This run uses the IHP SG13G2 PDK with a modified .lib file. The gates' delay, capacitance and power values were changed, so the results differ from those of the original IHP SG13G2. The other PDK files (.lef, .gds, wire RC) are unchanged.

## src/rtl/bus_cycle_seq_pkg.sv

```systemverilog
// Shared field positions, enable-bit indices and T-state encodings for the 8085-style machine-cycle sequencer.
package bus_cycle_seq_pkg;

  localparam int INSTSIZE = 17;
  localparam int IENBSIZE = 6;
  localparam int MCYCBITS = 3;
  localparam int NMCYC    = 4;

  localparam int IENB_RRD = 0;
  localparam int IENB_RWR = 1;
  localparam int IENB_COD = 2;
  localparam int IENB_DAT = 3;
  localparam int IENB_PC_ = 4;
  localparam int IENB_PD_ = 5;

  localparam int INST_GO6 = 0;
  localparam int INST_DAD = 1;
  localparam int INST_HLT = 2;
  localparam int INST_DIO = 3;
  localparam int INST_CYL = 4;
  localparam int INST_CYH = 7;
  localparam int INST_RWL = 8;
  localparam int INST_RWH = 11;
  localparam int INST_CDL = 12;
  localparam int INST_CDH = 15;
  localparam int INST_CCC = 16;

  typedef enum logic [2:0] {
    ST_T1, ST_T2, ST_TW, ST_T3, ST_T4, ST_T5, ST_T6, ST_HALT
  } tstate_t;

endpackage

```

## src/rtl/bus_cycle_seq_if.sv

```systemverilog
// Decoded-instruction input, bus ready, and the strobe/enable outputs of the cycle sequencer.
interface bus_cycle_seq_if
  import bus_cycle_seq_pkg::*;
#(
  parameter int INSTSIZE = bus_cycle_seq_pkg::INSTSIZE,
  parameter int IENBSIZE = bus_cycle_seq_pkg::IENBSIZE,
  parameter int MCYCBITS = bus_cycle_seq_pkg::MCYCBITS
);
  logic [INSTSIZE-1:0] chk_i;
  logic                ready;
  logic [IENBSIZE-1:0] ienb;
  logic                ale;
  logic                rd_;
  logic                wr_;
  logic                iom;
  logic                hlta;
  logic [MCYCBITS-1:0] mcyc;

  modport master (
    input  chk_i, ready,
    output ienb, ale, rd_, wr_, iom, hlta, mcyc
  );

  modport slave (
    output chk_i, ready,
    input  ienb, ale, rd_, wr_, iom, hlta, mcyc
  );
endinterface

```

## src/rtl/bus_cycle_seq_cyc_mask_next.sv

```systemverilog
// Combinational picker: index of the lowest set bit in the remaining-cycle mask, and a none-left flag.
module bus_cycle_seq_cyc_mask_next
  import bus_cycle_seq_pkg::*;
(
  input  logic [NMCYC-1:0] mask,
  output logic [1:0]       idx,
  output logic             none
);
  always_comb begin
    idx  = 2'd0;
    none = 1'b1;
    // Scan downward so the lowest set bit is the one that sticks.
    for (int i = NMCYC - 1; i >= 0; i--) begin
      if (mask[i]) begin
        idx  = 2'(i);
        none = 1'b0;
      end
    end
  end
endmodule

```

## src/rtl/bus_cycle_seq.sv

```systemverilog
// Machine-cycle / T-state sequencer: M1 fetch plus masked M2..M5, driving bus strobes and datapath enables.
// Outputs are a Moore decode of registered state; ready stretches T2 via TW wait states.
module bus_cycle_seq
  import bus_cycle_seq_pkg::*;
#(
  parameter int INSTSIZE = bus_cycle_seq_pkg::INSTSIZE,
  parameter int IENBSIZE = bus_cycle_seq_pkg::IENBSIZE,
  parameter int MCYCBITS = bus_cycle_seq_pkg::MCYCBITS
)(
  input  logic             clk,
  input  logic             rst,
  bus_cycle_seq_if.master  bus
);

  tstate_t             state, state_nxt;
  logic [MCYCBITS-1:0] mcyc_q;
  logic [NMCYC-1:0]    rem_q, wr_q, dp_q;
  logic                dio_q, hlt_q, go6_q, ccc_q;

  logic [INSTSIZE-1:0] chk;
  logic [NMCYC-1:0]    mask_src;
  logic [1:0]          nxt_idx, cur;
  logic                none_left, hlt_sel, end_cyc, is_m1, last;

  logic [IENBSIZE-1:0] ienb;
  logic                ale, rd_, wr_, iom, hlta;
  logic                unused_bits;

  assign chk = bus.chk_i;
  assign unused_bits = ^{chk[INST_DAD], go6_q, ccc_q};

  // In T4 the info word is live on chk_i; afterwards only the latched copy is valid.
  assign mask_src = (state == ST_T4) ? chk[INST_CYH:INST_CYL] : rem_q;
  assign hlt_sel  = (state == ST_T4) ? chk[INST_HLT] : hlt_q;

  bus_cycle_seq_cyc_mask_next u_next (
    .mask (mask_src),
    .idx  (nxt_idx),
    .none (none_left)
  );

  assign is_m1 = (mcyc_q == '0);
  assign cur   = mcyc_q[1:0] - 2'd1;
  assign last  = (rem_q == '0);

  always_comb begin
    state_nxt = state;
    end_cyc   = 1'b0;
    case (state)
      ST_T1:        state_nxt = ST_T2;
      ST_T2, ST_TW: state_nxt = bus.ready ? ST_T3 : ST_TW;
      ST_T3: begin
        if (is_m1) state_nxt = ST_T4;
        else       end_cyc   = 1'b1;
      end
      ST_T4: begin
        if (chk[INST_GO6]) state_nxt = ST_T5;
        else               end_cyc   = 1'b1;
      end
      ST_T5:   state_nxt = ST_T6;
      ST_T6:   end_cyc   = 1'b1;
      ST_HALT: state_nxt = ST_HALT;
      default: state_nxt = ST_T1;
    endcase
    if (end_cyc) begin
      if (none_left && hlt_sel) state_nxt = ST_HALT;
      else                      state_nxt = ST_T1;
    end
  end

  always_ff @(posedge clk) begin
    if (rst) begin
      state  <= ST_T1;
      mcyc_q <= '0;
      rem_q  <= '0;
      wr_q   <= '0;
      dp_q   <= '0;
      dio_q  <= 1'b0;
      hlt_q  <= 1'b0;
      go6_q  <= 1'b0;
      ccc_q  <= 1'b0;
    end else begin
      state <= state_nxt;
      if (state == ST_T4) begin
        rem_q <= chk[INST_CYH:INST_CYL];
        wr_q  <= chk[INST_RWH:INST_RWL];
        dp_q  <= chk[INST_CDH:INST_CDL];
        dio_q <= chk[INST_DIO];
        hlt_q <= chk[INST_HLT];
        go6_q <= chk[INST_GO6];
        ccc_q <= chk[INST_CCC];
      end
      if (end_cyc) begin
        if (none_left) begin
          mcyc_q <= '0;
        end else begin
          rem_q  <= mask_src & ~(NMCYC'(1) << nxt_idx);
          mcyc_q <= MCYCBITS'(nxt_idx) + MCYCBITS'(1);
        end
      end
    end
  end

  always_comb begin
    ienb = '0;
    ale  = 1'b0;
    rd_  = 1'b1;
    wr_  = 1'b1;
    iom  = 1'b0;
    hlta = 1'b0;
    if (!rst) begin
      if (state == ST_HALT) begin
        hlta = 1'b1;
      end else if (is_m1) begin
        case (state)
          ST_T1:        ale = 1'b1;
          ST_T2, ST_TW: rd_ = 1'b0;
          ST_T3: begin
            rd_            = 1'b0;
            ienb[IENB_COD] = 1'b1;
            ienb[IENB_PC_] = 1'b1;
          end
          ST_T4: begin
            ienb[IENB_RRD] = (chk[INST_CYH:INST_CYL] == '0) && !chk[INST_GO6];
            ienb[IENB_RWR] = (chk[INST_CYH:INST_CYL] == '0) && !chk[INST_GO6];
          end
          ST_T6: begin
            ienb[IENB_RRD] = (rem_q == '0);
            ienb[IENB_RWR] = (rem_q == '0);
          end
          default: ;
        endcase
      end else begin
        iom = dio_q && last;
        case (state)
          ST_T1: begin
            ale            = 1'b1;
            ienb[IENB_PD_] = dp_q[cur];
          end
          ST_T2, ST_TW, ST_T3: begin
            if (wr_q[cur]) begin
              wr_            = 1'b0;
              ienb[IENB_RRD] = 1'b1;
            end else begin
              rd_ = 1'b0;
              if (state == ST_T3) begin
                ienb[IENB_DAT] = 1'b1;
                ienb[IENB_PC_] = !dp_q[cur];
                ienb[IENB_RWR] = last;
              end
            end
          end
          default: ;
        endcase
      end
    end
  end

  assign bus.ienb = ienb;
  assign bus.ale  = ale;
  assign bus.rd_  = rd_;
  assign bus.wr_  = wr_;
  assign bus.iom  = iom;
  assign bus.hlta = hlta;
  assign bus.mcyc = rst ? '0 : mcyc_q;

endmodule

```

## src/flat_wrapper.sv

```systemverilog
// flat-port wrapper written by rule: the top's interface ports become plain ports
module bus_cycle_seq_flat import bus_cycle_seq_pkg::*;
#(
  parameter int INSTSIZE = bus_cycle_seq_pkg::INSTSIZE,
  parameter int IENBSIZE = bus_cycle_seq_pkg::IENBSIZE,
  parameter int MCYCBITS = bus_cycle_seq_pkg::MCYCBITS
)
  (clk, rst, bus_chk_i, bus_ready, bus_ienb, bus_ale, bus_rd_, bus_wr_, bus_iom, bus_hlta, bus_mcyc);
  bus_cycle_seq_if #(.INSTSIZE(INSTSIZE), .IENBSIZE(IENBSIZE), .MCYCBITS(MCYCBITS)) bus_i ();
  input  logic clk;
  input  logic rst;
  input wire logic [$bits(bus_i.chk_i)-1:0] bus_chk_i;
  input wire logic [$bits(bus_i.ready)-1:0] bus_ready;
  output wire logic [$bits(bus_i.ienb)-1:0] bus_ienb;
  output wire logic [$bits(bus_i.ale)-1:0] bus_ale;
  output wire logic [$bits(bus_i.rd_)-1:0] bus_rd_;
  output wire logic [$bits(bus_i.wr_)-1:0] bus_wr_;
  output wire logic [$bits(bus_i.iom)-1:0] bus_iom;
  output wire logic [$bits(bus_i.hlta)-1:0] bus_hlta;
  output wire logic [$bits(bus_i.mcyc)-1:0] bus_mcyc;
  assign bus_i.chk_i = bus_chk_i;
  assign bus_i.ready = bus_ready;
  assign bus_ienb = bus_i.ienb;
  assign bus_ale = bus_i.ale;
  assign bus_rd_ = bus_i.rd_;
  assign bus_wr_ = bus_i.wr_;
  assign bus_iom = bus_i.iom;
  assign bus_hlta = bus_i.hlta;
  assign bus_mcyc = bus_i.mcyc;
  bus_cycle_seq #(.INSTSIZE(INSTSIZE), .IENBSIZE(IENBSIZE), .MCYCBITS(MCYCBITS)) u_core (.clk(clk), .rst(rst), .bus(bus_i));
endmodule
```

## config.mk

```make
export PLATFORM = ihp-sg13g2
export DESIGN_NAME = bus_cycle_seq_flat
export DESIGN_NICKNAME = d
export VERILOG_FILES = /design/src/rtl/bus_cycle_seq_pkg.sv /design/src/rtl/bus_cycle_seq_if.sv /design/src/rtl/bus_cycle_seq_cyc_mask_next.sv /design/src/rtl/bus_cycle_seq.sv /design/src/flat_wrapper.sv
export SDC_FILE = /design/constraint.sdc
export NUM_CORES = 1
export LEC_CHECK = 0
export BUFFER_PORTS_ARGS = -buffer_cell sg13g2_buf_2
export CORE_MARGIN = 25
export CORE_UTILIZATION = 35
export CTS_CLUSTER_DIAMETER = 120
export DETAILED_ROUTE_END_ITERATION = 6
export LIB_FILES = /design/modified/sg13g2_stdcell_typ_1p20V_25C.lib
export PLACE_DENSITY_LB_ADDON = 0.12
export REMOVE_ABC_BUFFERS = 1
export SLEW_MARGIN = 20
export SYNTH_ARGS = -nofsm -noshare
export SYNTH_HDL_FRONTEND = slang
export SYNTH_HIERARCHICAL = 1
export SYNTH_SLANG_ARGS = --single-unit
```

## constraint.sdc

```tcl
create_clock -name clk -period 2.9 [get_ports clk]
set_clock_uncertainty 0.1 [all_clocks]
set_input_delay 0.58 -clock clk [delete_from_list [all_inputs] [get_ports clk]]
set_output_delay 0.58 -clock clk [all_outputs]
set_load 0.01 [all_outputs]
```

## ihp-sg13g2_excerpts/config.mk

```make
# From ihp-sg13g2/config.mk (excerpt)
# The design's config.mk overrides what is set with ?=.
export DONT_USE_CELLS += \
sg13g2_lgcp_1 \
sg13g2_sighold \
sg13g2_slgcp_1 \
sg13g2_dfrbp_2
export IO_PLACER_V ?= Metal2
export IO_PLACER_H ?= Metal3
export MIN_ROUTING_LAYER    ?= Metal2
export MAX_ROUTING_LAYER    ?= Metal5
```

## ihp-sg13g2_excerpts/tech.lef

```lef
# From ihp-sg13g2/lef/sg13g2_tech.lef (excerpt)
LAYER Metal1
  TYPE ROUTING ;
  DIRECTION HORIZONTAL ;
  PITCH 0.42 ;
  WIDTH 0.16 ;
END Metal1
LAYER Metal2
  TYPE ROUTING ;
  DIRECTION VERTICAL ;
  PITCH 0.48 ;
  WIDTH 0.20 ;
END Metal2
LAYER Metal3
  TYPE ROUTING ;
  DIRECTION HORIZONTAL ;
  PITCH 0.42 ;
  WIDTH 0.20 ;
END Metal3
LAYER Metal4
  TYPE ROUTING ;
  DIRECTION VERTICAL ;
  PITCH 0.48 ;
  WIDTH 0.20 ;
END Metal4
LAYER Metal5
  TYPE ROUTING ;
  DIRECTION HORIZONTAL ;
  PITCH 0.42 ;
  WIDTH 0.20 ;
END Metal5
# From ihp-sg13g2/lef/sg13g2_stdcell.lef (excerpt)
SITE CoreSite
  CLASS CORE ;
  SIZE 0.48 BY 3.78 ;
END CoreSite
```

## ihp-sg13g2_excerpts/setRC.tcl

```tcl
# From ihp-sg13g2/setRC.tcl (excerpt)
# Resistance in kohm and capacitance in pF, per um of wire. Final timing uses extracted values instead.
set_layer_rc -layer Metal2 -resistance 2.53519E-03 -capacitance 1.69121E-04
set_layer_rc -layer Metal3 -resistance 1.54329E-03 -capacitance 1.82832E-04
set_layer_rc -layer Metal4 -resistance 6.31424E-04 -capacitance 1.66454E-04
set_layer_rc -layer Metal5 -resistance 6.84051E-04 -capacitance 8.57431E-05
set_wire_rc -signal -resistance 2.07259E-03 -capacitance 1.73072E-04
set_wire_rc -clock -resistance 2.48603E-03 -capacitance 1.44812E-04
```

## ihp-sg13g2_excerpts/modified/cells.lib

```liberty
/* modified .lib: these are not the original PDK's values */
/* An excerpt, not the whole library; the values are the modified ones that the flow read. It holds,
   for a selection of cell families, the type with the most total area after synthesis (run 1). It
   also covers part of the worst setup path after synthesis (run 1). Some of that path's arcs have
   their delay table, with only the index points near the path's slews and loads. Of an arc's
   conditions, only those that set its delay on the path are kept. Further tables are examples, with
   their first few index points only. Other cells, attributes and tables are omitted. */
/* /design/modified/sg13g2_stdcell_typ_1p20V_25C.lib (modified) */
library (sg13g2_stdcell_typ_1p20V_25C) {
  delay_model : table_lookup;
  capacitive_load_unit (1,pf);
  leakage_power_unit : "1pW";
  time_unit : "1ns";
  voltage_unit : "1V";
  input_threshold_pct_fall : 50;
  input_threshold_pct_rise : 50;
  nom_voltage : 1.2;
  output_threshold_pct_fall : 50;
  output_threshold_pct_rise : 50;
  slew_lower_threshold_pct_fall : 20;
  slew_lower_threshold_pct_rise : 20;
  slew_upper_threshold_pct_fall : 80;
  slew_upper_threshold_pct_rise : 80;
  power_lut_template (POWER_7x7ds1) {
    variable_1 : input_transition_time;
    variable_2 : total_output_net_capacitance;
  }
  lu_table_template (TIMING_DELAY_7x7ds1) {
    variable_1 : input_net_transition;
    variable_2 : total_output_net_capacitance;
  }
  power_lut_template (passive_POWER_7x1ds1) {
    variable_1 : input_transition_time;
  }
  cell (sg13g2_a21oi_1) {
    area : 9.072;
    cell_leakage_power : 98.4502;
    pin (Y) {
      direction : "output";
      function : "!((A1*A2)+B1)";
      timing () {
        related_pin : "A1";
        timing_sense : negative_unate;
        timing_type : combinational;
        cell_rise (TIMING_DELAY_7x7ds1) {
          index_1 ("0.0186, 0.0966");
          index_2 ("0.001, 0.0234, 0.039");
          values ( \
            "0.0652052, 0.248397, 0.373543", \
            "0.10098, 0.293515, 0.41925" \
          );
        }
      }
      internal_power () {
        related_pin : "B1";
        rise_power (POWER_7x7ds1) {
          index_1 ("0.0186, 0.0966, 0.174");
          index_2 ("0.001, 0.0234");
          values ( \
            "0.00138901, 0.00166615", \
            "0.00135219, 0.00151201", \
            "0.00144758, 0.00146459" \
          );
        }
      }
    }
    pin (A1) {
      direction : "input";
      capacitance : 0.00286322;
    }
    pin (A2) {
      direction : "input";
      capacitance : 0.00289702;
    }
    pin (B1) {
      direction : "input";
      capacitance : 0.00273438;
    }
  }
  cell (sg13g2_and3_1) {
    area : 12.7008;
    cell_leakage_power : 161.328;
    pin (X) {
      direction : "output";
      function : "(A*B*C)";
      timing () {
        related_pin : "A";
        timing_sense : positive_unate;
        timing_type : combinational;
        cell_rise (TIMING_DELAY_7x7ds1) {
          index_1 ("0.0186, 0.0966, 0.174");
          index_2 ("0.001, 0.0234");
          values ( \
            "0.132154, 0.243297", \
            "0.178899, 0.290792", \
            "0.212928, 0.327078" \
          );
        }
      }
    }
    pin (A) {
      direction : "input";
      capacitance : 0.00281465;
    }
    pin (B) {
      direction : "input";
      capacitance : 0.002791;
    }
    pin (C) {
      direction : "input";
      capacitance : 0.00279995;
    }
  }
  cell (sg13g2_buf_16) {
    area : 45.36;
    cell_leakage_power : 858.942;
    pin (X) {
      direction : "output";
      function : "A";
      timing () {
        related_pin : "A";
        timing_sense : positive_unate;
        timing_type : combinational;
        cell_fall (TIMING_DELAY_7x7ds1) {
          index_1 ("0.0186, 0.0966");
          index_2 ("0.001, 0.3744, 0.624");
          values ( \
            "0.068804, 0.14122, 0.18019", \
            "0.109171, 0.182998, 0.221872" \
          );
        }
      }
    }
    pin (A) {
      direction : "input";
      capacitance : 0.0180729;
    }
  }
  cell (sg13g2_dfrbpq_1) {
    area : 48.9888;
    cell_leakage_power : 515.621;
    pin (Q) {
      direction : "output";
      function : "IQ";
      timing () {
        related_pin : "CLK";
        timing_sense : non_unate;
        timing_type : rising_edge;
        cell_fall (TIMING_DELAY_7x7ds1) {
          index_1 ("0.0186, 0.0966");
          index_2 ("0.001, 0.0234, 0.039");
          values ( \
            "0.236056, 0.319951, 0.372908", \
            "0.293598, 0.377685, 0.430853" \
          );
        }
      }
    }
    pin (CLK) {
      direction : "input";
      capacitance : 0.00315744;
      internal_power () {
        rise_power (passive_POWER_7x1ds1) {
          index_1 ("0.0186, 0.0966");
          values ( \
            "0.0055234, 0.00533025" \
          );
        }
      }
    }
    pin (D) {
      direction : "input";
      capacitance : 0.00161837;
    }
    pin (RESET_B) {
      direction : "input";
      capacitance : 0.00579879;
    }
    ff (IQ,IQN) {
      clear : "RESET_B'";
      clocked_on : "CLK";
      next_state : "D";
    }
  }
  cell (sg13g2_inv_1) {
    area : 5.4432;
    cell_leakage_power : 63.6332;
    pin (Y) {
      direction : "output";
      function : "!(A)";
      timing () {
        related_pin : "A";
        timing_sense : negative_unate;
        timing_type : combinational;
        cell_rise (TIMING_DELAY_7x7ds1) {
          index_1 ("0.0186, 0.0966, 0.174");
          index_2 ("0.001, 0.0234, 0.039");
          values ( \
            "0.0217986, 0.0899907, 0.135825", \
            "0.0422234, 0.135022, 0.182683", \
            "0.0524269, 0.170692, 0.223911" \
          );
        }
      }
    }
    pin (A) {
      direction : "input";
      capacitance : 0.0026954;
    }
  }
  cell (sg13g2_mux2_1) {
    area : 18.144;
    pin (X) {
      direction : "output";
      function : "(!S*A0)+(S*A1)";
      timing () {
        related_pin : "A1";
        timing_sense : positive_unate;
        timing_type : combinational;
        cell_fall (TIMING_DELAY_7x7ds1) {
          index_1 ("0.0186, 0.0966, 0.174");
          index_2 ("0.001, 0.0234");
          values ( \
            "0.162949, 0.28857", \
            "0.216174, 0.343454", \
            "0.256534, 0.387384" \
          );
        }
      }
    }
    pin (A0) {
      direction : "input";
      capacitance : 0.00300299;
    }
    pin (A1) {
      direction : "input";
      capacitance : 0.00311538;
    }
    pin (S) {
      direction : "input";
      capacitance : 0.00545433;
    }
  }
  cell (sg13g2_mux4_1) {
    area : 38.1024;
    cell_leakage_power : 441.726;
    pin (X) {
      direction : "output";
      function : "(A0*(!S0*!S1))+(A1*(S0*!S1))+(A2*(!S0*S1))+(A3*(S0*S1))";
    }
    pin (A0) {
      direction : "input";
      capacitance : 0.00300499;
    }
    pin (A1) {
      direction : "input";
      capacitance : 0.00298052;
    }
    pin (A2) {
      direction : "input";
      capacitance : 0.00300353;
    }
    pin (A3) {
      direction : "input";
      capacitance : 0.00307023;
    }
    pin (S0) {
      direction : "input";
      capacitance : 0.00890868;
    }
    pin (S1) {
      direction : "input";
      capacitance : 0.00541949;
    }
  }
  cell (sg13g2_nand2_1) {
    area : 7.2576;
    cell_leakage_power : 50.3723;
    pin (Y) {
      direction : "output";
      function : "!(A*B)";
      timing () {
        related_pin : "B";
        timing_sense : negative_unate;
        timing_type : combinational;
        cell_fall (TIMING_DELAY_7x7ds1) {
          index_1 ("0.174, 0.3294, 0.6408");
          index_2 ("0.001, 0.0234");
          values ( \
            "0.134628, 0.357373", \
            "0.168046, 0.450607", \
            "0.21244, 0.595677" \
          );
        }
      }
      internal_power () {
        related_pin : "B";
        rise_power (POWER_7x7ds1) {
          index_1 ("0.0186, 0.0966, 0.174");
          index_2 ("0.001, 0.0234, 0.039");
          values ( \
            "0.00118925, 0.0012792, 0.00126416", \
            "0.00109625, 0.00119621, 0.00119938", \
            "0.00116717, 0.00115861, 0.00118124" \
          );
        }
      }
    }
    pin (A) {
      direction : "input";
      capacitance : 0.00303023;
    }
    pin (B) {
      direction : "input";
      capacitance : 0.00312703;
    }
  }
  cell (sg13g2_nor2_1) {
    area : 7.2576;
    pin (Y) {
      direction : "output";
      function : "!(A+B)";
      timing () {
        related_pin : "B";
        timing_sense : negative_unate;
        timing_type : combinational;
        cell_fall (TIMING_DELAY_7x7ds1) {
          index_1 ("0.0186, 0.0966, 0.174, 0.3294");
          index_2 ("0.001, 0.0234");
          values ( \
            "0.037954, 0.127571", \
            "0.0747299, 0.207221", \
            "0.0943604, 0.266692", \
            "0.119144, 0.355617" \
          );
        }
      }
    }
    pin (A) {
      direction : "input";
      capacitance : 0.00258458;
    }
    pin (B) {
      direction : "input";
      capacitance : 0.0024812;
    }
  }
  cell (sg13g2_nor3_1) {
    area : 9.072;
    cell_leakage_power : 59.903;
    pin (Y) {
      direction : "output";
      function : "!(A+B+C)";
    }
    pin (A) {
      direction : "input";
      capacitance : 0.00255933;
    }
    pin (B) {
      direction : "input";
      capacitance : 0.00256892;
    }
    pin (C) {
      direction : "input";
      capacitance : 0.00246395;
    }
  }
  cell (sg13g2_o21ai_1) {
    area : 9.072;
    cell_leakage_power : 100.046;
    pin (Y) {
      direction : "output";
      function : "!((A1+A2)*B1)";
      timing () {
        related_pin : "A1";
        timing_sense : negative_unate;
        timing_type : combinational;
        cell_rise (TIMING_DELAY_7x7ds1) {
          index_1 ("0.0186, 0.0966");
          index_2 ("0.001, 0.0234");
          values ( \
            "0.103604, 0.346622", \
            "0.14779, 0.39685" \
          );
        }
      }
    }
    pin (A1) {
      direction : "input";
      capacitance : 0.00323669;
    }
    pin (A2) {
      direction : "input";
      capacitance : 0.00320698;
    }
    pin (B1) {
      direction : "input";
      capacitance : 0.00308124;
    }
  }
  cell (sg13g2_or2_1) {
    area : 9.072;
    pin (X) {
      direction : "output";
      function : "(A+B)";
      timing () {
        related_pin : "A";
        timing_sense : positive_unate;
        timing_type : combinational;
        cell_fall (TIMING_DELAY_7x7ds1) {
          index_1 ("0.0186, 0.0966, 0.174");
          index_2 ("0.001, 0.0234");
          values ( \
            "0.118692, 0.201441", \
            "0.156273, 0.240074", \
            "0.182522, 0.268477" \
          );
        }
      }
    }
    pin (A) {
      direction : "input";
      capacitance : 0.00204906;
    }
    pin (B) {
      direction : "input";
      capacitance : 0.00190661;
    }
  }
  cell (sg13g2_or4_1) {
    area : 14.5152;
    cell_leakage_power : 134.038;
    pin (X) {
      direction : "output";
      function : "(A+B+C+D)";
    }
    pin (A) {
      direction : "input";
      capacitance : 0.00214792;
    }
    pin (B) {
      direction : "input";
      capacitance : 0.00207263;
    }
    pin (C) {
      direction : "input";
      capacitance : 0.00204544;
    }
    pin (D) {
      direction : "input";
      capacitance : 0.0019773;
    }
  }
  cell (sg13g2_tiehi) {
    area : 7.2576;
    cell_leakage_power : 51.6788;
    pin (L_HI) {
      direction : "output";
      function : "1";
    }
  }
  cell (sg13g2_xnor2_1) {
    area : 14.5152;
    cell_leakage_power : 148.023;
    pin (Y) {
      direction : "output";
      function : "!(A^B)";
      timing () {
        related_pin : "B";
        timing_sense : positive_unate;
        timing_type : combinational;
        when : "A";
        cell_rise (TIMING_DELAY_7x7ds1) {
          index_1 ("0.174, 0.3294, 0.6408");
          index_2 ("0.001, 0.0234, 0.039");
          values ( \
            "0.233624, 0.366536, 0.449889", \
            "0.291519, 0.429226, 0.512177", \
            "0.372148, 0.522718, 0.606023" \
          );
        }
      }
    }
    pin (A) {
      direction : "input";
      capacitance : 0.00702724;
    }
    pin (B) {
      direction : "input";
      capacitance : 0.00636039;
    }
  }
}
```

Results with the modified .lib:
* After elaboration in Yosys (flattened, before gate mapping) *
Index checks and enable logic that the tools add are counted.

storage, ports and cells
  flip-flop bits (word level) = 20
  bits of input ports = 20
  word-level logic and storage cells = 97

cells by class
  add/sub/neg operators = 2
  magnitude comparators = 1
  eq/ne operators = 9
  shift operators = 1
  mux-type cells = 62
  bitwise logic cells = 2
  reduce and logical (&&, ||, !) cells = 13

operator list
  kind                                                                     number
  1-bit two-way mux                                                        37
  2-bit two-way mux                                                        9
  3-bit two-way mux                                                        6
  3-bit one-hot mux with 6 select lines                                    1
  3-bit equality test, second input constant                               4
  4-bit two-way mux                                                        3
  6-bit two-way mux                                                        2
  4-bit logical NOT                                                        2
  7-bit nonzero test                                                       1
  3-bit by 2-bit equality test with 1-bit output, second input constant    2
  3-bit logical NOT                                                        2
  4-bit bitwise AND                                                        1
  1-bit binary-select mux with 2-bit select                                2
  4-bit NOT                                                                1
  2-bit one-hot mux with 2 select lines                                    1
  1-bit by 2-bit << shifter with 4-bit output, first input constant        1
  2-bit by 1-bit adder with 3-bit output, second input constant            1
  3-bit by 1-bit equality test with 1-bit output, second input constant    1
  1-bit logical AND                                                        3
  2-bit by 3-bit < comparator with 1-bit output, second input constant     1
  3-bit by 1-bit inequality test with 1-bit output, second input constant  1
  3-bit by 2-bit inequality test with 1-bit output, second input constant  1
  1-bit one-hot mux with 3 select lines                                    1
  3-bit AND reduction                                                      1
  4 further kinds                                                          5

* Longest topological paths before layout *
Gate-level depths: netlist (run 1).

  word-level depth = 11
  depth in mapped cells = 11
  gate-level depth less buffers = 9

* Hierarchy *
The synthesis (run 1) kept the hierarchy.

modules (own cells, without submodules)
  module                       times used  cells an instance  area an instance (µm²)  seq. area each (µm²)
  bus_cycle_seq                1           156                2,322.4                 979.8
  bus_cycle_seq_cyc_mask_next  1           6                  61.7                    0.0

* Worst setup path before layout (run 1) *
OpenSTA, ideal clock, no wires.

  path type = flip-flop to flip-flop
  from = register u_core.state[1]
  to = register u_core.mcyc_q[1]
  arrival time = 2.343 ns
  path slack = 0.254 ns
  cell stages (with the launch flop) = 12
  buffers on the path = 2
  period minus slack after synthesis = 2.646 ns
  cells stage by stage = dfrbpq_1 > buf_16 > or2_1 > buf_2 > nor2_2 > nand2_1 > nand2_1 > nor2_1 > nor3_1 > xnor2_1 > nor3_1 > mux2_1

on the way
  elaborated cells on any way between the ends = 15
  those cells by class = add/sub: 1; eq/ne: 3; mux: 11

RTL lines
  element                                 line                               text
  from (decl)                             bus_cycle_seq.sv:15                tstate_t state, state_nxt;
  from (signal assigned)                  bus_cycle_seq.sv:83                state <= state_nxt;
  3-bit equality test                     bus_cycle_seq.sv:33                assign mask_src = (state == ST_T4) ? chk[INST_CYH:INST_CYL] : rem_q;
  4-bit two-way mux                       bus_cycle_seq.sv:33
  net u_core.mask_src[2]                  bus_cycle_seq.sv:21                logic [NMCYC-1:0] mask_src;
  2-bit two-way mux (3 in a row)          bus_cycle_seq_cyc_mask_next.sv:14  if (mask[i]) begin
  net u_core.nxt_idx[1]                   bus_cycle_seq.sv:22                logic [1:0] nxt_idx, cur;
  2-bit by 1-bit adder with 3-bit output  bus_cycle_seq.sv:98                mcyc_q <= MCYCBITS'(nxt_idx) + MCYCBITS'(1);
  3-bit two-way mux                       bus_cycle_seq.sv:94                if (none_left) begin
  to (signal assigned)                    bus_cycle_seq.sv:98
  to (decl)                               bus_cycle_seq.sv:16                logic [MCYCBITS-1:0] mcyc_q;

The timed path passes the listed nets, and every way through them passes these cells.
A chain may end at the register's enable or synchronous reset.

* Worst setup path after layout (run 1) *
  from = register u_core.state[2]
  to = register u_core.state[2]

on the way
  word-level cells in the longest chain between the ends = 9
  elaborated cells on any way between the ends = 24
  those cells by class = eq/ne: 9; mux: 10; reduce/logical: 5

ends and longest elaborated chain
  element                         line                               text
  3-bit equality test             bus_cycle_seq.sv:33
  4-bit two-way mux               bus_cycle_seq.sv:33
  net u_core.mask_src[3]          bus_cycle_seq.sv:21
  1-bit two-way mux (4 in a row)  bus_cycle_seq_cyc_mask_next.sv:14
  net u_core.none_left            bus_cycle_seq.sv:23                logic none_left, hlt_sel, end_cyc, is_m1, last;
  1-bit logical AND               bus_cycle_seq.sv:66                if (none_left && hlt_sel) state_nxt = ST_HALT;
  3-bit two-way mux               bus_cycle_seq.sv:66
  3-bit two-way mux               bus_cycle_seq.sv:65                if (end_cyc) begin

The timed path passes the listed nets, and every way through them passes these cells.

* Cells and area after synthesis (run 1), for the excerpt's cell types *
instances and area
  cell                           number  area of all instances (µm²)
  dfrbpq_1                       20      979.8
  nand2_1                        36      261.3
  a21oi_1                        15      136.1
  nor3_1                         13      117.9
  mux4_1                         2       76.2
  mux2_1                         3       54.4
  o21ai_1                        6       54.4
  buf_16                         1       45.4
  inv_1                          8       43.5
  or4_1                          3       43.5
  and3_1                         3       38.1
  nor2_1                         5       36.3
  xnor2_1                        2       29.0
  or2_1                          2       18.1
  tiehi                          1       7.3
  types not in the excerpt (17)  42      442.7
  total                          162     2,384.1

* Worst setup path after synthesis (run 1), arc by arc *
OpenSTA, ideal clock, no wires.

launch
  path type = flip-flop to flip-flop
  launch clock arrival = 0.0000 ns

arc by arc
  cell      timing arc  transitions   slew at the input (ns)  fanout  output load (pF)  cell delay (ns)  output arrival (ns)
  dfrbpq_1  CLK -> Q    rise -> fall  0.0000                  1       0.0178            0.2851           0.2851
  buf_16    A -> X      fall -> fall  0.0957                  10      0.0271            0.1139           0.3990
  or2_1     A -> X      fall -> fall  0.0258                  1       0.0027            0.1286           0.5276
  buf_2     A -> X      fall -> fall  0.0356                  5       0.0150            0.0957           0.6233
  nor2_2    B -> Y      fall -> rise  0.0397                  7       0.0239            0.1905           0.8138
  nand2_1   B -> Y      rise -> fall  0.2028                  2       0.0058            0.1912           1.0050
  nand2_1   A -> Y      fall -> rise  0.1218                  3       0.0098            0.1523           1.1574
  nor2_1    B -> Y      rise -> fall  0.1234                  1       0.0024            0.0907           1.2480
  nor3_1    C -> Y      fall -> rise  0.0651                  5       0.0175            0.3796           1.6276
  xnor2_1   B -> Y      rise -> rise  0.4449                  1       0.0025            0.3312           1.9588
  nor3_1    C -> Y      rise -> fall  0.2218                  1       0.0031            0.1284           2.0872
  mux2_1    A1 -> X     fall -> fall  0.1654                  1       0.0016            0.2557           2.3430

at the end point
  arrival time = 2.3430 ns
  data required time = 2.5973 ns
  path slack = 0.2543 ns

Results with the modified .lib:
==> metrics.txt, run 1 <==
# TYPE chip_impl_metric gauge
chip_impl_metric{name="layout.cells.non_filler",unit=""} 223
chip_impl_metric{name="post_drt_wl_per_cell",unit="um"} 24.2
chip_impl_info{name="cpLargestDelayFamily",value="simple AND/OR/NAND/NOR gates"} 1
chip_impl_metric{name="yosys_register_bits",unit=""} 20
chip_impl_metric{name="required_time_of_the_critical_path",unit="ps"} 2810
chip_impl_metric{name="tightestPinTransition",unit="ps"} 487
chip_impl_info{name="synth.largest_area_cell",value="sg13g2_dfrbpq_1"} 1
chip_impl_metric{name="route.detailed.vias_per_inst",unit=""} 5.73
chip_impl_metric{name="fp.dieW",unit="um"} 133
chip_impl_info{name="path_cells",value="inv_1 -> nor2_2 -> mux2_1 -> nor4_2 -> buf_1 -> and3_1 -> a221oi_1 -> a21oi_1"} 1
chip_impl_metric{name="critical_path_buf_inv_count",unit=""} 2
chip_impl_metric{name="clkSinkCount",unit=""} 20
chip_impl_metric{name="regArea",unit="sq um"} 980
chip_impl_metric{name="cts_resized",unit=""} 0
chip_impl_info{name="mostFrequentLayoutCell",value="sg13g2_nand2_1"} 1
chip_impl_metric{name="peakVddDrop",unit="mV"} 1.21
chip_impl_metric{name="power_frac_clock",unit="%"} 24.1
chip_impl_info{name="sort_of_element_at_the_end_of_the_critical_path",value="register"} 1
chip_impl_metric{name="data_arrival_at_the_endpoint_of_the_critical_path",unit="ps"} 2560
chip_impl_metric{name="grtUsagemetal2",unit="%"} 10.6
chip_impl_metric{name="dieHeight",unit="um"} 133
chip_impl_metric{name="synthMuxAreaShare",unit="%"} 5.48
chip_impl_metric{name="netSwitchingFraction",unit="%"} 36.6
chip_impl_metric{name="share_seq_of_total_power",unit="%"} 48.4
chip_impl_metric{name="dp.cells",unit=""} 218
chip_impl_metric{name="static-leakage-power",unit="nW"} 205
chip_impl_metric{name="numPortBuffers",unit=""} 31
chip_impl_metric{name="antenna_cells_inserted",unit=""} 0
chip_impl_metric{name="holdWs",unit="ps"} 395
chip_impl_metric{name="fill_cells",unit=""} 424
chip_impl_metric{name="clk_pin_slew_worst_paths",unit="ps"} 50
chip_impl_metric{name="ant_nets",unit=""} 0
chip_impl_metric{name="maxCapViolCount",unit=""} 0
chip_impl_info{name="root_buffer",value="sg13g2_buf_4"} 1
chip_impl_info{name="cts_tree",value="built"} 1
chip_impl_metric{name="multi_input_area",unit="sq um"} 1250
chip_impl_metric{name="detailroute.via_count",unit=""} 1278
chip_impl_metric{name="slew-limit-headroom",unit="%"} 80.6
chip_impl_metric{name="ratio_of_cells_with_drive_above_1_in_the_final_layout",unit="%"} 19.7
chip_impl_metric{name="post_synth_design_cell_area",unit="sq um"} 2380
chip_impl_metric{name="globalplace.congestion",unit=""} 0.487
chip_impl_metric{name="internal_power_component",unit="mW"} 0.268
chip_impl_metric{name="fin_crit_sh",unit="%"} 91.5
chip_impl_metric{name="crit_fanout",unit=""} 7
chip_impl_metric{name="initial_util",unit="%"} 36.6
chip_impl_metric{name="hold_buffers",unit=""} 0
chip_impl_metric{name="global_route.usage.total",unit="%"} 4.41
chip_impl_metric{name="powerDensity",unit="nW/um^2"} 147
chip_impl_info{name="global_route.peak_usage_layer",value="Metal2"} 1
chip_impl_metric{name="synth_sequential_area_ratio",unit="%"} 41.1
chip_impl_metric{name="drt-pass1-iter-count",unit=""} 4
chip_impl_metric{name="number_of_antenna_violations_at_the_first_check_in_global_routing",unit=""} 0
chip_impl_metric{name="clock_path_buffers",unit=""} 2
chip_impl_info{name="synthTopCellsByArea",value="sg13g2_dfrbpq_1 41%, sg13g2_nand2_1 11%, sg13g2_a21oi_1 5.7%"} 1
chip_impl_metric{name="vias_in_the_first_global_route",unit=""} 1354
chip_impl_metric{name="critical-path-max-stage-delay",unit="ps"} 440
chip_impl_metric{name="placementRows",unit=""} 21
chip_impl_metric{name="post-route-util",unit="%"} 44.2
chip_impl_metric{name="routed_wl",unit="mm"} 5.39
chip_impl_metric{name="nets",unit=""} 245
chip_impl_metric{name="yosysWarningCount",unit=""} 5
chip_impl_metric{name="global_route.usage.metal4",unit="%"} 0.262
chip_impl_metric{name="synth_xor_area_share",unit="%"} 1.22
chip_impl_info{name="outcome",value="finished clean"} 1
chip_impl_metric{name="compound_gate_portion_of_the_synthesized_area",unit="%"} 12.0
chip_impl_metric{name="finalCriticalPeriod",unit="ps"} 2650
chip_impl_metric{name="tritoncts.num_buffers",unit=""} 5
chip_impl_metric{name="grt_pass1_wl",unit="mm"} 8.49
chip_impl_metric{name="p_sw",unit="mW"} 0.155
chip_impl_metric{name="synth.avg_cell_area",unit="sq um"} 14.7
chip_impl_metric{name="synth.top_cell.area_share",unit="%"} 41.1
chip_impl_metric{name="clock_latency",unit="ps"} 210
chip_impl_metric{name="maximum_number_of_pins_on_one_net_before_global_route_repair",unit=""} 9
chip_impl_metric{name="ioPinCount",unit=""} 34
chip_impl_metric{name="core_region_area",unit="sq um"} 6520
chip_impl_info{name="critical_path.slowest_cell",value="sg13g2_mux2_1"} 1
chip_impl_metric{name="simple_gate_share_of_the_synthesized_area",unit="%"} 33.1
chip_impl_metric{name="max_freq",unit="MHz"} 377
chip_impl_metric{name="design.die.area",unit="sq um"} 17600
chip_impl_info{name="synth_flop_cell",value="sg13g2_dfrbpq_1"} 1
chip_impl_metric{name="globalRoute.totalOverflow",unit=""} 0
chip_impl_metric{name="report.final.hold_viol_count",unit=""} 0
chip_impl_info{name="layout.cells.most_common_list",value="33 x sg13g2_nand2_1, 31 x sg13g2_buf_2, 20 x sg13g2_dfrbpq_1, 20 x sg13g2_tiehi, 15 x sg13g2_buf_1"} 1
chip_impl_metric{name="drt_drc_violations_left",unit=""} 0
chip_impl_metric{name="tap_cell_count",unit=""} 0
chip_impl_metric{name="grtUsagemetal3",unit="%"} 7.23
chip_impl_metric{name="timing.final.max_slew_violations",unit=""} 0
chip_impl_metric{name="final-setup-viol-count",unit=""} 0
chip_impl_info{name="largest_family_of_logic_cells_by_synthesized_area",value="simple AND/OR/NAND/NOR gates"} 1
chip_impl_metric{name="post-cts-setup-buffer-count",unit=""} 0
chip_impl_metric{name="power.share.combinational",unit="%"} 27.5
chip_impl_info{name="timing_worst_setup_path_type",value="register to register"} 1
chip_impl_metric{name="area_added_between_synthesis_and_finish",unit="%"} 20.9
chip_impl_metric{name="syn_inst",unit=""} 162
chip_impl_metric{name="cts-htree-levels",unit=""} 2
chip_impl_metric{name="post_synth_num_cell_types",unit=""} 32
chip_impl_metric{name="max_fanout_violation_count",unit=""} 0
chip_impl_metric{name="post_dp_hpwl",unit="mm"} 4.59
chip_impl_info{name="min-delay-path-class",value="register to register"} 1
chip_impl_info{name="startpoint_type",value="register"} 1
chip_impl_metric{name="drt_iter0_drc",unit=""} 115
kinds of logic after synthesis:
| family | count (synthesis) |
|---|---|
| AO/OA/AOI/OAI | 28 |
| XOR/XNOR | 2 |
| buffers and inverters | 17 |
| flip-flops | 20 |
| multiplexers | 5 |
| other | 1 |
| AND/OR/NAND/NOR | 89 |
power by group through the flow:
stage	sequential (mW)	combinational (mW)	clock (mW)
6_report	0.205	0.117	0.102
5_1_grt	0.206	0.133	0.119
4_1_cts	0.204	0.114	0.107
3_5_place_dp	0.207	0.113	0
3_3_place_gp	0.207	0.108	0
2_1_floorplan	0.210	0.0654	0
worst reg2reg max path: stages, from the launching register on:
cell	delay (ps)
sg13g2_dfrbpq_1	400
sg13g2_inv_1	170
sg13g2_nor2_2	260
sg13g2_mux2_1	440
sg13g2_nor4_2	380
sg13g2_buf_1	200
sg13g2_and3_1	220
sg13g2_a221oi_1	110
sg13g2_a21oi_1	160
sequential cells by signal (all words and copies together), names as in the netlist:
name	cells
u_core/mcyc_q	3
u_core/dio_q	1
u_core/wr_q	4
u_core/hlt_q	1
u_core/dp_q	4
u_core/state	3
u_core/rem_q	4
layer usage:
metal   routed length [um]  vias up
Metal5                   5        -
Metal4                 153        2
Metal3                2400       30
Metal2                2830      564
Metal1                   -      682
through the flow:
step / instance area, sq um / setup slack, ps / power (mW) / TNS, ps
after floorplan: 2400 / -21.2 / 0.276 / -21.2
after global placement: 2790 / 146 / 0.315 / 0
after detailed placement: 2790 / 96.3 / 0.321 / 0
after CTS: 2870 / 59.5 / 0.425 / 0
after global routing: 2880 / -18.3 / 0.459 / -30.8
final: 2880 / 248 / 0.423 / 0
cell usage after synthesis (3+ instances only):
| cell type | count |
|---|---|
| sg13g2_a21oi_1 | 15 |
| sg13g2_nor2b_1 | 4 |
| sg13g2_mux2_1 | 3 |
| sg13g2_nand2_1 | 36 |
| sg13g2_nand2b_1 | 7 |
| sg13g2_and3_1 | 3 |
| sg13g2_dfrbpq_1 | 20 |
| sg13g2_nor2_1 | 5 |
| sg13g2_a221oi_1 | 5 |
| sg13g2_buf_1 | 3 |
| sg13g2_buf_2 | 4 |
| sg13g2_inv_1 | 8 |
| sg13g2_nor3_1 | 13 |
| sg13g2_o21ai_1 | 6 |
| sg13g2_or4_1 | 3 |
| sg13g2_nand3_1 | 7 |
final cells by class:
| type | instances | area share [%] |
|---|---|---|
| repair buffers | 46 | 13.5 |
| inverters | 8 | 1.51 |
| clock buffers | 5 | 2.52 |
| multi-input cells | 124 | 43.4 |
| flip-flops and latches | 20 | 34.0 |
| tie cells | 20 | 5.03 |
worst paths after layout:
check	slack (ps)	endpoint	startpoint	cells after the start
max	250	u_core/state[2]	u_core/state[2]	8
min	400	u_core/dp_q[0]	u_core/dp_q[0]	2
max reg2reg	250	u_core/state[2]	u_core/state[2]	8
min reg2reg	400	u_core/dp_q[0]	u_core/dp_q[0]	2
No activity file was read; power rests on OpenSTA's default activity.
==> inputs of run 2 (changes only) <==
--- a/config.mk
+++ b/config.mk
@@ -6,7 +6,6 @@
 export NUM_CORES = 1
 export LEC_CHECK = 0
 export BUFFER_PORTS_ARGS = -buffer_cell sg13g2_buf_2
-export CORE_MARGIN = 25
 export CORE_UTILIZATION = 35
 export CTS_CLUSTER_DIAMETER = 120
 export DETAILED_ROUTE_END_ITERATION = 6
Results with the modified .lib:
==> run 2 against run 1 <==
Compared with the run above:
- wire length shrank 6.8%
- sequential cell count stayed put
- register-to-register slack about the same
- largest cell class unchanged
- largest power group unchanged
- highest routed layer is now Metal4
==> metrics.txt, run 2 (same netlist as run 1, synthesis figures left out) <==
# TYPE chip_impl_metric gauge
chip_impl_metric{name="placementRows",unit=""} 21
chip_impl_metric{name="worst_hold_path.num_cells",unit=""} 2
chip_impl_info{name="biggestRegsByFlops",value="u_core/dp_q x4, u_core/rem_q x4, u_core/wr_q x4"} 1
chip_impl_metric{name="maxCapViolCount",unit=""} 0
chip_impl_metric{name="finalCriticalPeriod",unit="ps"} 2650
chip_impl_info{name="hold-path-endpoint",value="u_core/dp_q[1]"} 1
chip_impl_metric{name="netSwitchingFraction",unit="%"} 35.9
chip_impl_metric{name="cts_resized",unit=""} 0
chip_impl_metric{name="post_drt_wl_per_cell",unit="um"} 22.6
chip_impl_metric{name="antenna_cells_inserted",unit=""} 0
chip_impl_info{name="layout.cells.most_common_list",value="36 x sg13g2_nand2_1, 31 x sg13g2_buf_2, 20 x sg13g2_dfrbpq_1, 20 x sg13g2_tiehi, 15 x sg13g2_a21oi_1"} 1
chip_impl_metric{name="drt-pass1-iter-count",unit=""} 4
chip_impl_metric{name="drt_drc_violations_left",unit=""} 0
chip_impl_metric{name="detailroute.via_count",unit=""} 1248
chip_impl_info{name="min-delay-path-class",value="register to register"} 1
chip_impl_info{name="hold_start",value="u_core/dp_q[1]"} 1
chip_impl_metric{name="final-setup-viol-count",unit=""} 0
chip_impl_metric{name="dp.cells",unit=""} 217
chip_impl_metric{name="multi_input_area",unit="sq um"} 1240
chip_impl_metric{name="ratio_of_cells_with_drive_above_1_in_the_final_layout",unit="%"} 18.0
chip_impl_metric{name="required_time_of_the_critical_path",unit="ps"} 2820
chip_impl_metric{name="powerDensity",unit="nW/um^2"} 146
chip_impl_metric{name="globalplace.congestion",unit=""} 0.477
chip_impl_metric{name="report.final.hold_viol_count",unit=""} 0
chip_impl_metric{name="routed_wl",unit="mm"} 5.02
chip_impl_metric{name="design.die.area",unit="sq um"} 13800
chip_impl_metric{name="power.share.combinational",unit="%"} 26.5
chip_impl_metric{name="tap_cell_count",unit=""} 0
chip_impl_metric{name="timing.final.max_slew_violations",unit=""} 0
chip_impl_metric{name="max_freq",unit="MHz"} 378
chip_impl_metric{name="globalRoute.totalOverflow",unit=""} 0
chip_impl_info{name="root_buffer",value="sg13g2_buf_4"} 1
chip_impl_metric{name="ioPinCount",unit=""} 34
chip_impl_info{name="mostFrequentLayoutCell",value="sg13g2_nand2_1"} 1
chip_impl_metric{name="clkSinkCount",unit=""} 20
chip_impl_metric{name="route.detailed.vias_per_inst",unit=""} 5.62
chip_impl_metric{name="fp.dieW",unit="um"} 118
chip_impl_metric{name="tightestPinTransition",unit="ps"} 487
chip_impl_metric{name="share_seq_of_total_power",unit="%"} 49.5
chip_impl_metric{name="tritoncts.num_buffers",unit=""} 5
chip_impl_metric{name="dieHeight",unit="um"} 118
chip_impl_metric{name="ant_nets",unit=""} 0
chip_impl_metric{name="clock_path_buffers",unit=""} 2
chip_impl_metric{name="static-leakage-power",unit="nW"} 203
chip_impl_metric{name="crit_fanout",unit=""} 6
chip_impl_metric{name="post-cts-setup-buffer-count",unit=""} 0
chip_impl_metric{name="regArea",unit="sq um"} 980
chip_impl_info{name="outcome",value="finished clean"} 1
chip_impl_metric{name="hold_buffers",unit=""} 0
chip_impl_metric{name="fill_cells",unit=""} 440
chip_impl_info{name="timing.rr.end",value="u_core/mcyc_q[1]"} 1
chip_impl_metric{name="fin_crit_sh",unit="%"} 91.3
chip_impl_metric{name="p_sw",unit="mW"} 0.150
chip_impl_metric{name="clock_latency",unit="ps"} 210
chip_impl_metric{name="r2r_cells",unit=""} 10
chip_impl_info{name="timing_worst_setup_path_type",value="register to register"} 1
chip_impl_info{name="startpoint_type",value="register"} 1
chip_impl_metric{name="internal_power_component",unit="mW"} 0.268
chip_impl_metric{name="layout.cells.non_filler",unit=""} 222
chip_impl_metric{name="global_route.usage.total",unit="%"} 5.27
chip_impl_metric{name="post-route-util",unit="%"} 43.9
chip_impl_metric{name="area_added_between_synthesis_and_finish",unit="%"} 19.9
chip_impl_info{name="grt_setup_unrepaired",value="no"} 1
chip_impl_metric{name="slew-limit-headroom",unit="%"} 80.6
chip_impl_metric{name="core_region_area",unit="sq um"} 6520
chip_impl_metric{name="peakVddDrop",unit="mV"} 0.646
chip_impl_metric{name="nets",unit=""} 244
chip_impl_metric{name="cts-htree-levels",unit=""} 2
chip_impl_metric{name="grt_pass1_wl",unit="mm"} 8.04
chip_impl_metric{name="data_arrival_at_the_endpoint_of_the_critical_path",unit="ps"} 2560
chip_impl_metric{name="number_of_antenna_violations_at_the_first_check_in_global_routing",unit=""} 0
chip_impl_metric{name="drt_iter0_drc",unit=""} 83
chip_impl_metric{name="initial_util",unit="%"} 36.6
chip_impl_metric{name="numPortBuffers",unit=""} 31
chip_impl_info{name="r2r_start",value="u_core/state[0]"} 1
chip_impl_metric{name="power_frac_clock",unit="%"} 24.0
chip_impl_metric{name="clk_pin_slew_worst_paths",unit="ps"} 50
chip_impl_info{name="cts_tree",value="built"} 1
chip_impl_metric{name="vias_in_the_first_global_route",unit=""} 1309
chip_impl_metric{name="max_fanout_violation_count",unit=""} 0
chip_impl_metric{name="post_dp_hpwl",unit="mm"} 4.21
chip_impl_metric{name="maximum_number_of_pins_on_one_net_before_global_route_repair",unit=""} 9
chip_impl_metric{name="regToRegSetupSlack",unit="ps"} 250
chip_impl_info{name="sort_of_element_at_the_end_of_the_critical_path",value="register"} 1
==> run 2: cell count changes in the layout (fill, tap and decap cells not counted) <==
cell and change:
sg13g2_nand2_1 +3, sg13g2_a21oi_1 +1, sg13g2_a21oi_2 -1, sg13g2_nand2_2 -3, sg13g2_buf_1 -1
==> run 2: area by class of cell <==
cell class / instances / area share, %
clock buffers: 5 / 2.54
inverters: 8 / 1.52
multi-input cells: 124 / 43.2
flip-flops and latches: 20 / 34.3
tie cells: 20 / 5.08
repair buffers: 45 / 13.4
==> run 2: worst max-delay path: stages, from the launching register on <==
cell and delay, ps:
sg13g2_dfrbpq_1 340, sg13g2_nor2_1 170, sg13g2_nand2_1 150, sg13g2_buf_1 180, sg13g2_nand2_1 150, sg13g2_nand2_1 210
sg13g2_nand2b_1 230, sg13g2_a21oi_1 240, sg13g2_xnor2_1 250, sg13g2_nor3_1 200, sg13g2_mux2_1 240
==> run 2: worst max-delay path by stage <==
stage                    start                to  slack, ps  depth (start not counted)
2_1_floorplan  u_core/state[0]  u_core/mcyc_q[1]        -20                          8
3_3_place_gp   u_core/state[0]  u_core/mcyc_q[1]        310                         10
3_5_place_dp   u_core/state[0]  u_core/mcyc_q[1]        270                         10
4_1_cts        u_core/state[0]  u_core/mcyc_q[1]        230                         10
5_1_grt        u_core/state[0]  u_core/mcyc_q[1]          9                         10
6_report       u_core/state[0]  u_core/mcyc_q[1]        250                         10
==> run 2: power by group through the flow <==
stage / sequential, mW / combinational, mW / clock, mW
2_1_floorplan: 0.210 / 0.0654 / 0
3_3_place_gp: 0.209 / 0.106 / 0
3_5_place_dp: 0.210 / 0.110 / 0
4_1_cts: 0.207 / 0.110 / 0.106
5_1_grt: 0.209 / 0.127 / 0.115
6_report: 0.207 / 0.111 / 0.100
==> run 2: metrics by stage <==
stage	setup slack [ps]	power (mW)	TNS, ps	area, sq um	hold slack (ps)
finish	253	0.418	0	2860	405
global route	9.15	0.451	0	2860	453
CTS	233	0.423	0	2860	410
floorplan	-21.2	0.276	-21.2	2400	341
global placement	312	0.315	0	2790	384
detailed placement	273	0.319	0	2790	390
==> run 2: per-layer routing <==
metal	wire length (um)	GRT usage [%]
Metal4	154	0.172
Metal5	0	0
Metal2	2840	14.1
Metal3	2030	7.69
==> inputs of run 3 (changes only) <==
--- a/config.mk
+++ b/config.mk
@@ -6,6 +6,7 @@
 export NUM_CORES = 1
 export LEC_CHECK = 0
 export BUFFER_PORTS_ARGS = -buffer_cell sg13g2_buf_2
+export CORE_ASPECT_RATIO = 0.75
 export CORE_UTILIZATION = 35
 export CTS_CLUSTER_DIAMETER = 120
 export DETAILED_ROUTE_END_ITERATION = 6
Results with the modified .lib:
==> run 3 against run 2 <==
Compared with the run above:
- fmax is 1.5% lower
- sequential share of layout area down 0.49 points
- critical path depth shrank 2
- via count up 3.6%
- final area increased by 1.5%
- first-iteration DRC count up 36%
- die area increased by 0.43%
- setup slack got worse by 40 ps
- power is 1.1% higher
- register-to-register slack lost 40 ps
- critical endpoint is now u_core/rem_q[3]
- largest power group unchanged
==> metrics.txt, run 3 (same netlist as run 1, synthesis figures left out) <==
# TYPE chip_impl_metric gauge
chip_impl_info{name="outcome",value="finished clean"} 1
chip_impl_info{name="path_cells",value="or2_1 -> nor2_2 -> mux2_1 -> nor4_2 -> buf_1 -> nand3b_1 -> a21o_1 -> and3_1"} 1
chip_impl_metric{name="ant_nets",unit=""} 0
chip_impl_metric{name="setup_ws",unit="ps"} 214
chip_impl_metric{name="drt_drc_violations_left",unit=""} 0
chip_impl_metric{name="post_dp_hpwl",unit="mm"} 4.26
chip_impl_metric{name="fp.dieW",unit="um"} 130
chip_impl_info{name="root_buffer",value="sg13g2_buf_4"} 1
chip_impl_info{name="cpLargestDelayFamily",value="simple AND/OR/NAND/NOR gates"} 1
chip_impl_metric{name="final-setup-viol-count",unit=""} 0
chip_impl_metric{name="clkSinkCount",unit=""} 20
chip_impl_metric{name="tritoncts.num_buffers",unit=""} 5
chip_impl_metric{name="crit_fanout",unit=""} 6
chip_impl_metric{name="detailroute.via_count",unit=""} 1293
chip_impl_metric{name="drt-pass1-iter-count",unit=""} 4
chip_impl_metric{name="peakVddDrop",unit="mV"} 1.02
chip_impl_metric{name="antenna_cells_inserted",unit=""} 0
chip_impl_metric{name="worst_setup_slack_after_placement",unit="ps"} 218
chip_impl_metric{name="hold_buffers",unit=""} 0
chip_impl_metric{name="layout.cells.non_filler",unit=""} 225
chip_impl_metric{name="number_of_antenna_violations_at_the_first_check_in_global_routing",unit=""} 0
chip_impl_info{name="sort_of_element_at_the_end_of_the_critical_path",value="register"} 1
chip_impl_metric{name="fin_crit_sh",unit="%"} 92.6
chip_impl_metric{name="core_region_area",unit="sq um"} 6470
chip_impl_metric{name="required_time_of_the_critical_path",unit="ps"} 2820
chip_impl_metric{name="timing.final.max_slew_violations",unit=""} 0
chip_impl_metric{name="tap_cell_count",unit=""} 0
chip_impl_metric{name="clock_path_buffers",unit=""} 2
chip_impl_metric{name="maxCapViolCount",unit=""} 0
chip_impl_info{name="cts_tree",value="built"} 1
chip_impl_metric{name="area_added_between_synthesis_and_finish",unit="%"} 21.7
chip_impl_metric{name="max_freq",unit="MHz"} 372
chip_impl_metric{name="critical-path-max-stage-delay",unit="ps"} 440
chip_impl_metric{name="global_route.usage.total",unit="%"} 5.39
chip_impl_info{name="mostFrequentLayoutCell",value="sg13g2_nand2_1"} 1
chip_impl_metric{name="layout.cell_area.non_filler",unit="sq um"} 2900
chip_impl_metric{name="dp.cells",unit=""} 220
chip_impl_info{name="grt_setup_unrepaired",value="no"} 1
chip_impl_metric{name="design.die.area",unit="sq um"} 13900
chip_impl_metric{name="post_drt_wl_per_cell",unit="um"} 22.9
chip_impl_metric{name="post-route-util",unit="%"} 44.9
chip_impl_info{name="startpoint_type",value="register"} 1
chip_impl_metric{name="placementRows",unit=""} 18
chip_impl_metric{name="report.final.hold_viol_count",unit=""} 0
chip_impl_metric{name="powerDensity",unit="nW/um^2"} 146
chip_impl_metric{name="numPortBuffers",unit=""} 31
chip_impl_metric{name="globalRoute.totalOverflow",unit=""} 0
chip_impl_metric{name="initial_util",unit="%"} 36.9
chip_impl_metric{name="globalplace.congestion",unit=""} 0.472
chip_impl_metric{name="post-cts-setup-buffer-count",unit=""} 0
chip_impl_metric{name="static-leakage-power",unit="nW"} 199
chip_impl_metric{name="max_fanout_violation_count",unit=""} 0
chip_impl_info{name="critical_path.slowest_cell",value="sg13g2_mux2_1"} 1
chip_impl_metric{name="cts-htree-levels",unit=""} 2
chip_impl_metric{name="clk_pin_slew_worst_paths",unit="ps"} 50
chip_impl_metric{name="vias_in_the_first_global_route",unit=""} 1355
chip_impl_info{name="min-delay-path-class",value="register to register"} 1
chip_impl_metric{name="grt_pass1_wl",unit="mm"} 8.45
chip_impl_info{name="timing_worst_setup_path_type",value="register to register"} 1
chip_impl_metric{name="data_arrival_at_the_endpoint_of_the_critical_path",unit="ps"} 2610
chip_impl_metric{name="routed_wl",unit="mm"} 5.16
chip_impl_metric{name="nets",unit=""} 247
chip_impl_metric{name="route.detailed.vias_per_inst",unit=""} 5.75
chip_impl_metric{name="drt_iter0_drc",unit=""} 113
chip_impl_metric{name="maximum_number_of_pins_on_one_net_before_global_route_repair",unit=""} 9
chip_impl_metric{name="clock_latency",unit="ps"} 210
chip_impl_metric{name="ioPinCount",unit=""} 34
chip_impl_info{name="biggestRegsByFlops",value="u_core/dp_q x4, u_core/rem_q x4, u_core/wr_q x4"} 1
chip_impl_metric{name="critical_path_buf_inv_count",unit=""} 1
chip_impl_metric{name="placedInstanceArea",unit="sq um"} 2810
chip_impl_metric{name="finalCriticalPeriod",unit="ps"} 2690
chip_impl_metric{name="slew-limit-headroom",unit="%"} 80.6
chip_impl_metric{name="ratio_of_cells_with_drive_above_1_in_the_final_layout",unit="%"} 19.6
chip_impl_metric{name="tightestPinTransition",unit="ps"} 487
chip_impl_info{name="layout.cells.most_common_list",value="34 x sg13g2_nand2_1, 31 x sg13g2_buf_2, 20 x sg13g2_dfrbpq_1, 20 x sg13g2_tiehi, 17 x sg13g2_buf_1"} 1
chip_impl_metric{name="dieHeight",unit="um"} 106
==> run 3: final cells by class <==
type,count,area (sq um)
Sequential cell,20,980
Timing Repair Buffer,48,405
Clock buffer,5,72.6
Fill cell,425,3570
Multi-Input combinational cell,124,1260
Tie cell,20,145
Inverter,8,43.5
==> run 3: where the power goes <==
group          switching, mW  internal (mW)
Sequential           0.00828          0.197
Clock                 0.0671         0.0356
Combinational         0.0786         0.0360
==> run 3: through the flow <==
step | power, mW | hold slack (ps) | setup TNS (ps)
after floorplan | 0.276 | 341 | -21.2
after global placement | 0.317 | 380 | 0
after detailed placement | 0.320 | 387 | 0
after CTS | 0.425 | 407 | 0
after global routing | 0.456 | 449 | 0
final | 0.423 | 401 | 0
==> run 3: routing by layer <==
metal   vias to the layer above  track usage, %  wire length [um]  share of wire, %
Metal1                      683               -                 -                 -
Metal2                      595            14.2              2860                55
Metal3                       13            8.25              2240                43
Metal4                        2               0                52               1.0
Metal5                        -               0                 3             0.058
==> run 3: worst register-to-register path, stage delays in order (launching register included) <==
cell	delay [ps]
sg13g2_dfrbpq_1	330
sg13g2_or2_1	250
sg13g2_nor2_2	250
sg13g2_mux2_1	440
sg13g2_nor4_2	350
sg13g2_buf_1	220
sg13g2_nand3b_1	190
sg13g2_a21o_1	170
sg13g2_and3_1	200
==> run 3: final timing paths <==
check | start | end | slack, ps | cells past startpoint
worst min-delay path | u_core/wr_q[3] | u_core/wr_q[3] | 400 | 2
worst min register to register | u_core/wr_q[3] | u_core/wr_q[3] | 400 | 2
worst max-delay path | u_core/state[1] | u_core/rem_q[3] | 210 | 8
worst max register to register | u_core/state[1] | u_core/rem_q[3] | 210 | 8
==> run 3: what timing repair did <==
item	4_1_cts	5_1_grt
hold endpoints to repair	0	0
resized for setup	0	4
setup endpoints to repair	0	7
